[src/rtl/core_c1_mem_arb_if.sv]
// Bundle of the fetch, load/store and memory-port signals around core_c1_mem_arb.
// The arbiter takes the slave view; requesters and the memory model take the master view.
interface core_c1_mem_arb_if;
    // Instruction fetch
    logic        ifu_req;
    logic [31:0] ifu_addr;
    logic        ifu_gnt;
    logic        ifu_rvalid;
    logic [31:0] ifu_rdata;

    // Load/store unit
    logic        lsu_req;
    logic        lsu_we;
    logic [31:0] lsu_addr;
    logic [31:0] lsu_wdata;
    logic [1:0]  lsu_size;
    logic        lsu_gnt;
    logic        lsu_rvalid;
    logic [31:0] lsu_rdata;

    // Memory port
    logic        mem_en;
    logic        mem_we;
    logic [31:0] mem_addr;
    logic [31:0] mem_wdata;
    logic [1:0]  mem_size;
    logic [31:0] mem_rdata;

    // Execution stall
    logic        exu_pause;

    modport master (
        output ifu_req, ifu_addr,
        input  ifu_gnt, ifu_rvalid, ifu_rdata,
        output lsu_req, lsu_we, lsu_addr, lsu_wdata, lsu_size,
        input  lsu_gnt, lsu_rvalid, lsu_rdata,
        input  mem_en, mem_we, mem_addr, mem_wdata, mem_size,
        output mem_rdata,
        input  exu_pause
    );

    modport slave (
        input  ifu_req, ifu_addr,
        output ifu_gnt, ifu_rvalid, ifu_rdata,
        input  lsu_req, lsu_we, lsu_addr, lsu_wdata, lsu_size,
        output lsu_gnt, lsu_rvalid, lsu_rdata,
        output mem_en, mem_we, mem_addr, mem_wdata, mem_size,
        input  mem_rdata,
        output exu_pause
    );
endinterface

[src/rtl/core_c1_mem_arb.sv]
// Fetch/LSU arbiter for the single-port synchronous memory, LSU has fixed priority.
// Define CORE_C1_ARB_STREAK_GUARD_EN to let IFU win after MAX_LSU_STREAK contested LSU grants.
module core_c1_mem_arb #(
    parameter int unsigned MAX_LSU_STREAK = 4
) (
    input logic              clk,
    input logic              rst,
    core_c1_mem_arb_if.slave bus
);

    typedef enum logic [1:0] {
        OwnNone = 2'd0,
        OwnIfu  = 2'd1,
        OwnLsu  = 2'd2
    } owner_e;

    owner_e rsp_owner_q, rsp_owner_d;

    logic ifu_elig;
    logic lsu_elig;
    logic force_ifu;
    logic ifu_gnt;
    logic lsu_gnt;
    logic ifu_rvalid;
    logic lsu_rvalid;

    // A requester holds its request into its own response cycle; it must not be re-granted then.
    assign ifu_elig = bus.ifu_req && (rsp_owner_q != OwnIfu);
    assign lsu_elig = bus.lsu_req && (rsp_owner_q != OwnLsu);

`ifdef CORE_C1_ARB_STREAK_GUARD_EN
    localparam logic [3:0] MaxStreak = 4'(MAX_LSU_STREAK);

    logic [3:0] lsu_streak_q, lsu_streak_d;

    assign force_ifu = ifu_elig && lsu_elig && (lsu_streak_q == MaxStreak);

    always_comb begin
        lsu_streak_d = lsu_streak_q;
        if (!ifu_elig || ifu_gnt) begin
            lsu_streak_d = 4'd0;
        end else if (lsu_gnt && (lsu_streak_q != 4'hF)) begin
            lsu_streak_d = lsu_streak_q + 4'd1;
        end
    end

    always_ff @(posedge clk) begin
        if (rst) begin
            lsu_streak_q <= 4'd0;
        end else begin
            lsu_streak_q <= lsu_streak_d;
        end
    end
`else
    logic [3:0] unused_max_lsu_streak;

    assign unused_max_lsu_streak = 4'(MAX_LSU_STREAK);
    assign force_ifu             = 1'b0;
`endif

    // Grants are suppressed while reset is asserted so no access reaches memory.
    always_comb begin
        ifu_gnt = 1'b0;
        lsu_gnt = 1'b0;
        if (!rst) begin
            if (lsu_elig && !force_ifu) begin
                lsu_gnt = 1'b1;
            end else if (ifu_elig) begin
                ifu_gnt = 1'b1;
            end
        end
    end

    always_comb begin
        rsp_owner_d = OwnNone;
        if (ifu_gnt) begin
            rsp_owner_d = OwnIfu;
        end else if (lsu_gnt && !bus.lsu_we) begin
            rsp_owner_d = OwnLsu;
        end
    end

    always_ff @(posedge clk) begin
        if (rst) begin
            rsp_owner_q <= OwnNone;
        end else begin
            rsp_owner_q <= rsp_owner_d;
        end
    end

    // A read pending when reset hits is dropped, including in the reset cycle itself.
    assign ifu_rvalid = !rst && (rsp_owner_q == OwnIfu);
    assign lsu_rvalid = !rst && (rsp_owner_q == OwnLsu);

    always_comb begin
        bus.mem_en    = 1'b0;
        bus.mem_we    = 1'b0;
        bus.mem_addr  = 32'd0;
        bus.mem_wdata = 32'd0;
        bus.mem_size  = 2'd0;
        if (ifu_gnt) begin
            bus.mem_en   = 1'b1;
            bus.mem_addr = bus.ifu_addr;
        end else if (lsu_gnt) begin
            bus.mem_en    = 1'b1;
            bus.mem_we    = bus.lsu_we;
            bus.mem_addr  = bus.lsu_addr;
            bus.mem_wdata = bus.lsu_wdata;
            bus.mem_size  = bus.lsu_size;
        end
    end

    assign bus.ifu_gnt    = ifu_gnt;
    assign bus.lsu_gnt    = lsu_gnt;
    assign bus.ifu_rvalid = ifu_rvalid;
    assign bus.lsu_rvalid = lsu_rvalid;
    assign bus.ifu_rdata  = bus.mem_rdata;
    assign bus.lsu_rdata  = bus.mem_rdata;

    // Stores finish at grant, loads when their data returns.
    assign bus.exu_pause = bus.lsu_req && (bus.lsu_we ? !lsu_gnt : !lsu_rvalid);

endmodule
[src/flat_wrapper.sv]
// flat-port wrapper written by rule: the top's interface ports become plain ports
module core_c1_mem_arb_flat 
#(
    parameter int unsigned MAX_LSU_STREAK = 4
)
  (clk, rst, bus_ifu_req, bus_ifu_addr, bus_ifu_gnt, bus_ifu_rvalid, bus_ifu_rdata, bus_lsu_req, bus_lsu_we, bus_lsu_addr, bus_lsu_wdata, bus_lsu_size, bus_lsu_gnt, bus_lsu_rvalid, bus_lsu_rdata, bus_mem_en, bus_mem_we, bus_mem_addr, bus_mem_wdata, bus_mem_size, bus_mem_rdata, bus_exu_pause);
  core_c1_mem_arb_if bus_i ();
  input logic clk;
  input logic rst;
  input wire logic [$bits(bus_i.ifu_req)-1:0] bus_ifu_req;
  input wire logic [$bits(bus_i.ifu_addr)-1:0] bus_ifu_addr;
  output wire logic [$bits(bus_i.ifu_gnt)-1:0] bus_ifu_gnt;
  output wire logic [$bits(bus_i.ifu_rvalid)-1:0] bus_ifu_rvalid;
  output wire logic [$bits(bus_i.ifu_rdata)-1:0] bus_ifu_rdata;
  input wire logic [$bits(bus_i.lsu_req)-1:0] bus_lsu_req;
  input wire logic [$bits(bus_i.lsu_we)-1:0] bus_lsu_we;
  input wire logic [$bits(bus_i.lsu_addr)-1:0] bus_lsu_addr;
  input wire logic [$bits(bus_i.lsu_wdata)-1:0] bus_lsu_wdata;
  input wire logic [$bits(bus_i.lsu_size)-1:0] bus_lsu_size;
  output wire logic [$bits(bus_i.lsu_gnt)-1:0] bus_lsu_gnt;
  output wire logic [$bits(bus_i.lsu_rvalid)-1:0] bus_lsu_rvalid;
  output wire logic [$bits(bus_i.lsu_rdata)-1:0] bus_lsu_rdata;
  output wire logic [$bits(bus_i.mem_en)-1:0] bus_mem_en;
  output wire logic [$bits(bus_i.mem_we)-1:0] bus_mem_we;
  output wire logic [$bits(bus_i.mem_addr)-1:0] bus_mem_addr;
  output wire logic [$bits(bus_i.mem_wdata)-1:0] bus_mem_wdata;
  output wire logic [$bits(bus_i.mem_size)-1:0] bus_mem_size;
  input wire logic [$bits(bus_i.mem_rdata)-1:0] bus_mem_rdata;
  output wire logic [$bits(bus_i.exu_pause)-1:0] bus_exu_pause;
  assign bus_i.ifu_req = bus_ifu_req;
  assign bus_i.ifu_addr = bus_ifu_addr;
  assign bus_ifu_gnt = bus_i.ifu_gnt;
  assign bus_ifu_rvalid = bus_i.ifu_rvalid;
  assign bus_ifu_rdata = bus_i.ifu_rdata;
  assign bus_i.lsu_req = bus_lsu_req;
  assign bus_i.lsu_we = bus_lsu_we;
  assign bus_i.lsu_addr = bus_lsu_addr;
  assign bus_i.lsu_wdata = bus_lsu_wdata;
  assign bus_i.lsu_size = bus_lsu_size;
  assign bus_lsu_gnt = bus_i.lsu_gnt;
  assign bus_lsu_rvalid = bus_i.lsu_rvalid;
  assign bus_lsu_rdata = bus_i.lsu_rdata;
  assign bus_mem_en = bus_i.mem_en;
  assign bus_mem_we = bus_i.mem_we;
  assign bus_mem_addr = bus_i.mem_addr;
  assign bus_mem_wdata = bus_i.mem_wdata;
  assign bus_mem_size = bus_i.mem_size;
  assign bus_i.mem_rdata = bus_mem_rdata;
  assign bus_exu_pause = bus_i.exu_pause;
  core_c1_mem_arb #(.MAX_LSU_STREAK(MAX_LSU_STREAK)) u_core (.clk(clk), .rst(rst), .bus(bus_i));
endmodule
[config.mk]
export PLATFORM = ihp-sg13g2
export DESIGN_NAME = core_c1_mem_arb_flat
export DESIGN_NICKNAME = d
export VERILOG_FILES = /design/src/rtl/core_c1_mem_arb_if.sv /design/src/rtl/core_c1_mem_arb.sv /design/src/flat_wrapper.sv
export SDC_FILE = /design/constraint.sdc
export NUM_CORES = 1
export LEC_CHECK = 0
export ABC_CLOCK_PERIOD_IN_PS = 1300
export BUFFER_PORTS_ARGS = -buffer_cell sg13g2_buf_2
export CORE_ASPECT_RATIO = 0.9
export CORE_MARGIN = 25
export CORE_UTILIZATION = 29
export CTS_CLUSTER_SIZE = 7
export DETAILED_ROUTE_END_ITERATION = 10
export GPL_ROUTABILITY_DRIVEN = 0
export PLACE_DENSITY = 0.84
export SETUP_SLACK_MARGIN = 0.3
export SYNTH_ARGS = -nofsm -noshare
export SYNTH_HDL_FRONTEND = slang
export SYNTH_SLANG_ARGS = --single-unit
export TNS_END_PERCENT = 1
[constraint.sdc]
create_clock -name clk -period 1.3 [get_ports clk]
set_clock_uncertainty 0.1 [all_clocks]
set_input_delay 0.26 -clock clk [delete_from_list [all_inputs] [get_ports clk]]
set_output_delay 0.26 -clock clk [all_outputs]
set_load 0.02 [all_outputs]
# Word-level counts from Yosys, hierarchy flattened
# Cells that the tools add are included.
[word_totals]
elab_cells = 35
regBits = 2
output_inout_bits = 137
inputBits = 135
[classes]
mux = 18
reduce_logical = 11
n_eq_ne = 4
[op_table]
columns = ["cell", "count"]
rows = [
  ["32-bit 2-to-1 mux", 4],
  ["1-bit 2-to-1 mux", 11],
  ["1-bit logical AND", 6],
  ["2-bit 2-to-1 mux", 3],
  ["1-bit logical NOT", 4],
  ["2-bit by 1-bit equality test with 1-bit output, second input constant", 1],
  ["2-bit equality test, second input constant", 1],
  ["2-bit by 1-bit inequality test with 1-bit output, second input constant", 1],
  ["2-bit inequality test, second input constant", 1],
  ["2-bit OR reduction", 1],
]

# Longest topological paths before layout
# Gate-level depths: netlist (run 1).
[logic_depth]
depth_word = 7
depth_mapped = 6
ltp_nobuf = 3

# Worst setup path after synthesis (run 1)
# Ideal clock, no wire load.
[synth_path]
path_type = "input -> output"
start = "input bus_lsu_req"
end = "output bus_mem_addr[10]"
t_arrival_ns = 0.816
required_ns = 0.940
stages = 5
n_path_buf = 2
slack_ns = 0.124
path_cell_list = "buf_4 nor2_1 a21oi_2 buf_2 o21ai_1"
[synth_between]
elab_chain_cells = 5
word_cells_on_any_way = 7
cone_classes = "mux: 6; reduce/logical: 1"
[synth_lines]
columns = ["item", "line", "rtl"]
rows = [
  ["start: declaration", "flat_wrapper.sv:15", "input wire logic [$bits(bus_i.lsu_req)-1:0] bus_lsu_req;"],
  ["1-bit logical AND *", "core_c1_mem_arb.sv:29", "assign lsu_elig = bus.lsu_req && (rsp_owner_q != OwnLsu);"],
  ["1-bit 2-to-1 mux", "core_c1_mem_arb.sv:66", "if (lsu_elig && !force_ifu) begin"],
  ["1-bit 2-to-1 mux", "core_c1_mem_arb.sv:65", "if (!rst) begin"],
  ["32-bit 2-to-1 mux", "core_c1_mem_arb.sv:104", "end else if (lsu_gnt) begin"],
  ["32-bit 2-to-1 mux *", "core_c1_mem_arb.sv:101", "if (ifu_gnt) begin"],
  ["end: declaration", "flat_wrapper.sv:25", "output wire logic [$bits(bus_i.mem_addr)-1:0] bus_mem_addr;"],
]
# Every way passes the cells marked *; elsewhere a longest branch is shown, timed or not.

# Worst setup path after layout (run 1)
[layout_path]
start = "register u_core.rsp_owner_q[0]"
end = "output bus_mem_addr[10]"
[layout_between]
elab_chain_cells = 6
word_cells_on_any_way = 11
cone_classes = "eq/ne: 2; mux: 7; reduce/logical: 2"
[layout_lines]
columns = ["item", "line", "rtl"]
rows = [
  ["start: declaration", "core_c1_mem_arb.sv:17", "owner_e rsp_owner_q, rsp_owner_d;"],
  ["start signal: assignment", "core_c1_mem_arb.sv:85", "rsp_owner_q <= OwnNone;"],
  ["start signal: assignment", "core_c1_mem_arb.sv:87", "rsp_owner_q <= rsp_owner_d;"],
  ["2-bit inequality test / 2-bit by 1-bit inequality test with 1-bit output (equally long branches)", "core_c1_mem_arb.sv:29, core_c1_mem_arb.sv:28", ""],
  ["1-bit logical AND (on tied branches)", "core_c1_mem_arb.sv:29, core_c1_mem_arb.sv:28", ""],
  ["1-bit 2-to-1 mux (on tied branches)", "core_c1_mem_arb.sv:66, core_c1_mem_arb.sv:68", ""],
  ["1-bit 2-to-1 mux (on tied branches)", "core_c1_mem_arb.sv:65, core_c1_mem_arb.sv:66", ""],
  ["32-bit 2-to-1 mux / 1-bit 2-to-1 mux (equally long branches)", "core_c1_mem_arb.sv:104, core_c1_mem_arb.sv:65", ""],
  ["32-bit 2-to-1 mux *", "core_c1_mem_arb.sv:101", ""],
]
# Marks and branches as above.

==> results.json, run 1 <==
{
  "grt_util_all_layers_pct": 7.75,
  "power_per_cell_area_mw_per_mm2": 177,
  "numCtsBuffers": 3,
  "final-instance-count-excl-fill": 380,
  "cts-htree-levels": 1,
  "cts-root-to-sink-buffers": 2,
  "finalMaxSlewViolations": 0,
  "clock_latency_ps": 150,
  "cp_required_ps": 940,
  "syn_area_per_cell_um2": 9.19,
  "layout-drive-gt1-share_pct": 66.1,
  "tightestPinTransition_ps": 121,
  "timing.critical_path.max_delay_family": "buffers and inverters",
  "fp.dieArea_mm2": 0.0188,
  "yosys-top-cells-area": "buf_1 (23%), nand4_1 (16%), and2_1 (14%), o21ai_1 (14%), nand2_1 (11%)",
  "result_of_the_run": "finished, violations left",
  "core_region_area_mm2": 0.00724,
  "dr.first_iter.drc_count": 119,
  "hp-class": "in2reg",
  "num_tap_cells": 0,
  "tns_ps": -971,
  "largest_registers": "u_core.rsp_owner_q: 2 flops",
  "post_synth_most_frequent_cells": "buf_1 (70), and2_1 (35), nand2_1 (33), o21ai_1 (33), nand4_1 (32)",
  "fanout_violations": 0,
  "design_power_mw": 0.747,
  "netlist_instances": 239,
  "post-route-drc-count": 0,
  "cellLeakagePower_nw": 231,
  "drt-total-wl_um": 11400,
  "route.vias.total": 1980,
  "cell_breakdown_of_the_critical_path": "buf_2 -> nand2_2 -> a21oi_2 -> buf_8 -> buf_16 -> o21ai_1 -> buf_2",
  "worst-setup-path-type": "reg2out",
  "fin_util_pct": 58.3,
  "finalCritPeriodShare_pct": 104,
  "rsz_0062_raised_after_global_routing": "true",
  "library_cell_used_as_clock_root_buffer": "buf_4",
  "post_drt_wl_per_cell_um": 30.1,
  "io-pin-count": 272,
  "grt_first_pass_wirelength_um": 15700,
  "critPathCaptureType": "primary output",
  "critPathBufInv": 4,
  "via_per_inst": 5.21,
  "tritoncts": "done",
  "final.min_clock_period_ps": 1350,
  "die_width_um": 142,
  "io_buffer_count": 175,
  "setup_violations": 47,
  "dpl_worst_slack_ps": -32.6,
  "clock_sinks": 2,
  "gr_ovfl_total": 0,
  "insertedDiodeCount": 0,
  "cp.arrival_ps": 990,
  "dpl_cell_area_mm2": 0.00371,
  "initial_core_util_pct": 30.3,
  "report.final.hold_viol_count": 0,
  "largest_reg_by_ff_count": "u_core.rsp_owner_q",
  "top_usage_layer": "Metal2",
  "yosysUniqueCellTypes": 18,
  "synth_top_cell_area_share_pct": 23.1,
  "path_max_fanout": 8,
  "ir_drop_mv": 2.59,
  "globalRoutemetal4Util_pct": 0.147,
  "synth_seq_area_share_pct": 4.46,
  "dp_cells": 372,
  "grt_start_max_net_pins": 9,
  "worst_setup_hold_path_clk_slew_ps": 20,
  "drt_pass1_iterations": 4,
  "design_area_mm2": 0.00422,
  "use_metal3_pct": 10.9,
  "die_height_um": 133,
  "critical_path.most_common_cell": "buf_2",
  "failed_checks": "setup timing",
  "first_global_vias": 1971,
  "fillerInstances": 434,
  "largest_register_ffs": 2,
  "finalNetCount": 517,
  "num_rows": 21,
  "placed_wire_length_estimate_after_detailed_placement_um": 9890,
  "detail-route-antenna-nets": 0,
  "area_delta_synth_final_pct": 92.3,
  "yosys.cell_count.top_type": "buf_1",
  "setup_slack_ps": -47.7,
  "synthesis.yosys.warnings": 1,
  "cp_slowest_stage_delay_ps": 190,
  "grt_antenna_before_repair": 0,
  "cap_violations": 0,
  "synth_top_flop_cell": "dfrbpq_1",
  "crit_slowest_cell": "dfrbpq_2",
  "r2r_slack_ps": 420,
  "hold_ws_ps": 142,
  "post-synth-top-area-cell": "buf_1",
  "yosys_register_bits": 2,
  "worst_slew_margin_rel_pct": 95.2,
  "timing.critical_path.from_type": "flip-flop",
  "synthesis.area_mm2": 0.00220,
  "fmaxAchievable_mhz": 742,
  "groute.layer.metal2.usage_pct": 21.1
}
metal layers:
layer	wire length [um]	vias up
Metal5	0	-
Metal2	6650	891
Metal1	-	1019
Metal3	4520	70
Metal4	254	0
power breakdown:
group | internal (mW) | total, mW | switching [mW]
clock network | 0.0834 | 0.108 | 0.0248
logic | 0.300 | 0.550 | 0.250
registers | 0.0875 | 0.0889 | 0.00139
cells in the final DEF (no fill, tap or decap):
cell type | netlist | routed
xnor2_1 | 1 | 1
inv_1 | 2 | 2
nor2_1 | 4 | 3
a21oi_1 | 2 | 2
buf_16 | 0 | 4
nor2_2 | 0 | 1
and2_2 | 0 | 3
nand4_1 | 32 | 32
tiehi | 1 | 2
buf_4 | 1 | 6
nand2b_1 | 2 | 1
and2_1 | 35 | 32
nand2_2 | 0 | 21
and3_2 | 0 | 1
nand2b_2 | 0 | 1
o21ai_1 | 33 | 33
a21oi_2 | 1 | 1
nor2b_1 | 4 | 3
buf_2 | 10 | 180
nand2_1 | 33 | 12
nor2b_2 | 0 | 1
dfrbpq_2 | 0 | 2
buf_1 | 70 | 6
buf_8 | 5 | 30
final timing paths:
path	from	endpoint	cells past startpoint
setup / recovery	u_core.rsp_owner_q[0]	bus_mem_addr[10]	7
hold / removal	bus_lsu_we	u_core.rsp_owner_q[1]	2
setup reg to reg	u_core.rsp_owner_q[0]	u_core.rsp_owner_q[1]	4
hold reg to reg	u_core.rsp_owner_q[1]	u_core.rsp_owner_q[0]	4
timing repair:
| action | in CTS | in global routing |
|---|---|---|
| setup buffers | 4 | 1 |
| pin swaps | 24 | 16 |
| hold endpoints to repair | 0 | 0 |
| cloned | 0 | 0 |
| setup endpoints to repair | 73 | 73 |
| resized for setup | 36 | 20 |
| hold buffers | 0 | 0 |
kinds of logic after synthesis:
logic type	Yosys count	synth area share (%)
flip-flops	2	4.46
AND/OR/NAND/NOR	111	45.6
other	1	0.331
AO/OA/AOI/OAI	36	15.1
XOR/XNOR	1	0.661
buffers and inverters	88	33.8
layout make-up:
cell class,count,area (um^2),share of cell area (%)
repair buffers,223,2610,61.8
multi-input cells,148,1440,34.2
flip-flops and latches,2,102,2.41
clock buffers,3,43.5,1.03
tie cells,2,14.5,0.344
inverters,2,10.9,0.258
No activity file was read; power rests on OpenSTA's default activity.
==> run 2, diff against run 1 <==
--- a/config.mk
+++ b/config.mk
@@ -5,15 +5,15 @@
 export SDC_FILE = /design/constraint.sdc
 export NUM_CORES = 1
 export LEC_CHECK = 0
+export ABC_AREA = 1
 export ABC_CLOCK_PERIOD_IN_PS = 1300
-export BUFFER_PORTS_ARGS = -buffer_cell sg13g2_buf_2
-export CORE_ASPECT_RATIO = 0.9
 export CORE_MARGIN = 25
-export CORE_UTILIZATION = 29
+export CORE_UTILIZATION = 54
 export CTS_CLUSTER_SIZE = 7
 export DETAILED_ROUTE_END_ITERATION = 10
+export DONT_BUFFER_PORTS = 1
 export GPL_ROUTABILITY_DRIVEN = 0
-export PLACE_DENSITY = 0.84
+export PLACE_DENSITY = 0.68
 export SETUP_SLACK_MARGIN = 0.3
 export SYNTH_ARGS = -nofsm -noshare
 export SYNTH_HDL_FRONTEND = slang
==> run 2 against run 1 <==
Compared with the run above: the run still ends with setup timing unresolved; flip-flop and latch count unchanged; power shrank 33%; largest cell class is now multi-input gates; worst setup slack worse by 45 ps; combinational power down 38%; hold slack worse by 58 ps; final area shrank 42%; critical path depth rose by 1; global-route usage is 1.6 points higher; clock power fell by 37%; sequential power fell by 0.4%.
==> results.json, run 2 <==
{
  "detail-route-antenna-nets": 0,
  "yosys_register_bits": 2,
  "share_clk_of_total_power_pct": 13.6,
  "route.vias.total": 1424,
  "finalCritPeriodShare_pct": 107,
  "power.share.sequential_pct": 17.8,
  "layout-drive-gt1-share_pct": 53.4,
  "cellLeakagePower_nw": 112,
  "fmaxAchievable_mhz": 718,
  "num_tap_cells": 0,
  "yosysUniqueCellTypes": 20,
  "cp_required_ps": 940,
  "critPathCaptureType": "primary output",
  "worst-setup-path-type": "reg2out",
  "synth_seq_area_share_pct": 4.34,
  "report.final.hold_viol_count": 0,
  "insertedDiodeCount": 0,
  "post-synth-top-area-cell": "buf_1",
  "cp_slowest_stage_delay_ps": 190,
  "clock_latency_ps": 130,
  "synthesis.area_mm2": 0.00226,
  "cts-root-to-sink-buffers": 2,
  "critical_path.most_common_cell": "buf_2",
  "final.min_clock_period_ps": 1390,
  "setup_slack_ps": -92.9,
  "synthesis.yosys.warnings": 1,
  "timing.critical_path.from_type": "flip-flop",
  "numCtsBuffers": 3,
  "grt_first_pass_wirelength_um": 12500,
  "cap_violations": 0,
  "power_per_cell_area_mw_per_mm2": 204,
  "largest_reg_by_ff_count": "u_core.rsp_owner_q",
  "pwr-share-comb_pct": 68.6,
  "drt_pass1_iterations": 4,
  "placed_wire_length_estimate_after_detailed_placement_um": 8660,
  "power.switching_mw": 0.216,
  "finalMaxSlewViolations": 0,
  "cp.arrival_ps": 1030,
  "tightestPinTransition_ps": 382,
  "grt_start_max_net_pins": 36,
  "clock_sinks": 2,
  "area_delta_synth_final_pct": 8.12,
  "largest_registers": "u_core.rsp_owner_q: 2 flops",
  "core_region_area_mm2": 0.00386,
  "layout_common_cells": "nand2_2 (35), nand3_1 (34), nand4_1 (32)",
  "tritoncts": "done",
  "fillerInstances": 213,
  "power.switching_fraction_pct": 43.3,
  "netlist_instances": 239,
  "rsz_0062_raised_after_global_routing": "true",
  "tns_ps": -399,
  "fanout_violations": 0,
  "finalNetCount": 343,
  "initial_core_util_pct": 58.5,
  "cell_breakdown_of_the_critical_path": "inv_2 -> nand2_2 -> nand3_1 -> buf_2 -> buf_8 -> buf_1 -> nor2b_1 -> buf_2",
  "via_per_inst": 6.91,
  "design_area_mm2": 0.00244,
  "io-pin-count": 272,
  "die_height_um": 115,
  "largest_register_ffs": 2,
  "result_of_the_run": "finished, violations left",
  "dpl_cell_area_mm2": 0.00216,
  "io_buffer_count": 0,
  "die_width_um": 115,
  "hp-class": "in2reg",
  "grt_util_all_layers_pct": 9.33,
  "hold_ws_ps": 84.2,
  "num_rows": 16,
  "path_max_fanout": 5,
  "gr_ovfl_total": 0,
  "post-route-drc-count": 0,
  "worst_setup_hold_path_clk_slew_ps": 20,
  "intPower_mw": 0.282,
  "post_synth_most_frequent_cells": "buf_1 (74), nand3_1 (34), nand2_1 (33), nand4_1 (32), nor2b_2 (19)",
  "dr.first_iter.drc_count": 83,
  "fp.dieArea_mm2": 0.0131,
  "layout.cells.most_common": "nand2_2",
  "cts-htree-levels": 1,
  "setup_violations": 18,
  "post_drt_wl_per_cell_um": 48.1,
  "crit_slowest_cell": "dfrbpq_1",
  "failed_checks": "setup timing",
  "synth_top_flop_cell": "dfrbpq_1",
  "yosys.cell_count.top_type": "buf_1",
  "syn_area_per_cell_um2": 9.44,
  "synth_top_cell_area_share_pct": 23.8,
  "yosys-top-cells-area": "buf_1 (24%), nand4_1 (15%), nand3_1 (14%), nor2b_2 (11%), nand2_1 (11%)",
  "dpl_worst_slack_ps": 54.9,
  "drt-total-wl_um": 9900,
  "ir_drop_mv": 1.97,
  "library_cell_used_as_clock_root_buffer": "buf_2",
  "worst_slew_margin_rel_pct": 84.7,
  "first_global_vias": 1422,
  "grt_antenna_before_repair": 0
}
## run 2: power by group through the flow
stage / Sequential, mW / Combinational, mW / Clock, mW
after floorplan: 0.0882 / 0.347 / 0
after global placement: 0.0882 / 0.299 / 0
after detailed placement: 0.0884 / 0.306 / 0
after CTS: 0.0882 / 0.327 / 0.0684
after global routing: 0.0885 / 0.362 / 0.0749
final: 0.0885 / 0.342 / 0.0677
## run 2: repair_timing
| action | 4_1_cts | 5_1_grt |
|---|---|---|
| setup buffers | 8 | 5 |
| gates resized for setup | 18 | 11 |
| setup endpoints to repair | 74 | 73 |
| pin swaps | 17 | 15 |
| hold buffers | 0 | 0 |
## run 2: cell families (layout without fill, tap and decap cells)
group,count (synthesis),count (layout),share of synthesized area [%]
and+or+nand+nor,147,147,62.0
buffers and inverters,89,55,33.4
DFF,2,2,4.34
other,1,2,0.322
## run 2: layer usage
metal	global-route usage (%)	wire length (um)
Metal5	0	0
Metal4	0.554	320
Metal3	15.9	4670
Metal2	21.5	4910
## run 2: critical path, delay by kind of cell (launching register included)
family / cells / cell delay [ps]
and+or+nand+nor: 3 / 250
DFF: 1 / 190
buffers and inverters: 5 / 460
## run 2: per-stage QoR
step / std cells / total power, mW / utilization [%]
2_1_floorplan: 240 / 0.435 / -
3_3_place_gp: 190 / 0.388 / 56.0
3_5_place_dp: 190 / 0.395 / 56.0
4_1_cts: 201 / 0.484 / 60.7
5_1_grt: 206 / 0.525 / 63.2
6_report: 206 / 0.498 / 63.2
## run 2: cell type report
cell class	instances	area, um^2	area share, %
Tie cell	2	14.5	0.595
Multi-Input combinational cell	147	1570	64.2
Timing Repair Buffer	47	675	27.7
Sequential cell	2	99.8	4.09
Inverter	5	58.1	2.38
Clock buffer	3	27.2	1.12
## run 2: final timing paths
check	cells past startpoint	slack (ps)	from	endpoint
worst min register to register	5	530	u_core.rsp_owner_q[1]	u_core.rsp_owner_q[0]
worst max register to register	7	380	u_core.rsp_owner_q[0]	u_core.rsp_owner_q[0]
worst min-delay path	1	80	bus_lsu_we	u_core.rsp_owner_q[1]
worst max-delay path	8	-90	u_core.rsp_owner_q[0]	bus_mem_wdata[31]
==> run 3, diff against run 2 <==
--- a/config.mk
+++ b/config.mk
@@ -7,13 +7,14 @@
 export LEC_CHECK = 0
 export ABC_AREA = 1
 export ABC_CLOCK_PERIOD_IN_PS = 1300
+export BUFFER_PORTS_ARGS = -buffer_cell sg13g2_buf_2
+export CORE_ASPECT_RATIO = 0.9
 export CORE_MARGIN = 25
-export CORE_UTILIZATION = 54
+export CORE_UTILIZATION = 29
 export CTS_CLUSTER_SIZE = 7
 export DETAILED_ROUTE_END_ITERATION = 10
-export DONT_BUFFER_PORTS = 1
 export GPL_ROUTABILITY_DRIVEN = 0
-export PLACE_DENSITY = 0.68
+export PLACE_DENSITY = 0.82
 export SETUP_SLACK_MARGIN = 0.3
 export SYNTH_ARGS = -nofsm -noshare
 export SYNTH_HDL_FRONTEND = slang
==> run 3 against run 2 <==
Compared with the run above: the run still ends with setup timing unresolved; flip-flop and latch count unchanged; clock power grew 57%; first-iteration DRC count grew to 2.7 times the previous value; critical path type unchanged; largest cell class is now buffers; highest routed layer unchanged.
==> results.json, run 3 (synthesized netlist as in run 2, its figures left out) <==
{
  "grt_util_all_layers_pct": 7.56,
  "num_rows": 21,
  "clock_latency_ps": 150,
  "final.min_clock_period_ps": 1320,
  "tritoncts": "done",
  "cellLeakagePower_nw": 230,
  "cts-hold-fix-buffers": 0,
  "io_buffer_count": 175,
  "power.share.sequential_pct": 10.4,
  "timing.critical_path.from_type": "flip-flop",
  "clock_sinks": 2,
  "tightestPinTransition_ps": 156,
  "worst-setup-path-type": "reg2out",
  "finalCritPeriodShare_pct": 101,
  "via_per_inst": 5.11,
  "layout_common_cells": "buf_2 (136), buf_8 (72), nand3_1 (34)",
  "path_max_fanout": 8,
  "power_per_cell_area_mw_per_mm2": 179,
  "power.switching_fraction_pct": 34.2,
  "dp_cells": 370,
  "die_height_um": 134,
  "result_of_the_run": "finished, violations left",
  "layout-drive-gt1-share_pct": 74.1,
  "layout.cells.most_common": "buf_2",
  "pwr-share-comb_pct": 77.2,
  "post_drt_wl_per_cell_um": 32.1,
  "io-pin-count": 272,
  "design_power_mw": 0.854,
  "final-instance-count-excl-fill": 378,
  "fp.dieArea_mm2": 0.0191,
  "fillerInstances": 370,
  "tns_ps": -32.4,
  "fanout_violations": 0,
  "power.switching_mw": 0.292,
  "setup_slack_ps": -18.7,
  "initial_core_util_pct": 30.9,
  "cp_required_ps": 940,
  "grt_first_pass_wirelength_um": 15300,
  "finalNetCount": 515,
  "worst_setup_hold_path_clk_slew_ps": 20,
  "rsz_0062_raised_after_global_routing": "true",
  "largest_register_ffs": 2,
  "post-route-drc-count": 0,
  "critPathCaptureType": "primary output",
  "library_cell_used_as_clock_root_buffer": "buf_4",
  "cap_violations": 0,
  "area_delta_synth_final_pct": 112,
  "drt_pass1_iterations": 4,
  "first_global_vias": 2000,
  "detail-route-antenna-nets": 0,
  "drt_metal2_wl_um": 7040,
  "num_tap_cells": 0,
  "cts-htree-levels": 1,
  "largest_reg_by_ff_count": "u_core.rsp_owner_q",
  "placed_wire_length_estimate_after_detailed_placement_um": 10000,
  "worst_slew_margin_rel_pct": 93.8,
  "report.final.hold_viol_count": 0,
  "metal3_wirelength_um": 4810,
  "insertedDiodeCount": 0,
  "highest_metal_layer_with_signal_wires": "Metal4",
  "route.vias.total": 1930,
  "numCtsBuffers": 3,
  "cts-root-to-sink-buffers": 2,
  "gr_ovfl_total": 0,
  "finalMaxSlewViolations": 0,
  "ir_drop_mv": 1.44,
  "die_width_um": 143,
  "wl_metal4_um": 290,
  "largest_registers": "u_core.rsp_owner_q: 2 flops",
  "fmaxAchievable_mhz": 758,
  "grt_antenna_before_repair": 0,
  "grt_start_max_net_pins": 9,
  "setup_violations": 3,
  "failed_checks": "setup timing",
  "intPower_mw": 0.562,
  "dr.first_iter.drc_count": 223,
  "drt-total-wl_um": 12100,
  "core_region_area_mm2": 0.00732,
  "share_clk_of_total_power_pct": 12.4,
  "hp-class": "in2reg",
  "cp.arrival_ps": 960
}
run 3: cell types whose count changed in the layout (fill, tap and decap cells not counted):
cell      change
inv_4         +1
buf_8        +62
buf_16        -3
buf_2       +114
nand2_1       +4
dfrbpq_1      -1
inv_2         -1
dfrbpq_2      +1
buf_1         -1
nand2_2       -4
run 3: critical path: stages (launching register included):
cell and delay (ps):
dfrbpq_2 190, inv_4 30, nand2_2 50, buf_2 90, buf_8 80, buf_8 80, nand4_1 120, nand2_2 80
buf_8 90
run 3: per-stage QoR:
step                      hold slack, ps  util, %  setup WS, ps  instance area [um^2]
after detailed placement             303     52.3         -72.8                  3830
after CTS                            145     56.6         -55.5                  4140
after global placement               307     52.3         -8.14                  3830
final                                141     65.4         -18.7                  4780
after floorplan                      216        -           193                  2430
after global routing                 146     65.4          -115                  4780
run 3: per-layer routing:
layer	vias up	GRT usage (%)
Metal1	1009	-
Metal2	859	19.6
Metal3	62	11.4
Metal4	0	0.170
Metal5	-	0
run 3: timing repair:
item | CTS | global route
gates resized for setup | 26 | 55
setup endpoints to repair | 73 | 73
hold endpoints to repair | 0 | 0
pin swaps | 13 | 38
setup buffers | 3 | 2
gates cloned | 0 | 0
run 3: layout make-up:
| class | count | area (um^2) | share of cell area (%) |
|---|---|---|---|
| inverters | 5 | 61.7 | 1.29 |
| flip-flops and latches | 2 | 102 | 2.12 |
| multi-input cells | 147 | 1550 | 32.4 |
| tie cells | 2 | 14.5 | 0.303 |
| clock buffers | 3 | 43.5 | 0.910 |
| repair buffers | 219 | 3010 | 63.0 |
run 3: final timing paths:
| path | from | endpoint | slack [ps] | depth (start not counted) |
|---|---|---|---|---|
| setup reg to reg | u_core.rsp_owner_q[0] | u_core.rsp_owner_q[1] | 440 | 6 |
| hold reg to reg | u_core.rsp_owner_q[1] | u_core.rsp_owner_q[0] | 410 | 4 |
| setup / recovery | u_core.rsp_owner_q[0] | bus_mem_addr[10] | -20 | 8 |
| hold / removal | bus_lsu_we | u_core.rsp_owner_q[1] | 140 | 2 |
run 3: power by group through the flow:
stage	clock network [mW]	registers (mW)	logic [mW]
final	0.106	0.0891	0.660
after global routing	0.114	0.0893	0.697
after CTS	0.109	0.0883	0.546
after detailed placement	0	0.0884	0.500
after global placement	0	0.0883	0.490
after floorplan	0	0.0882	0.347
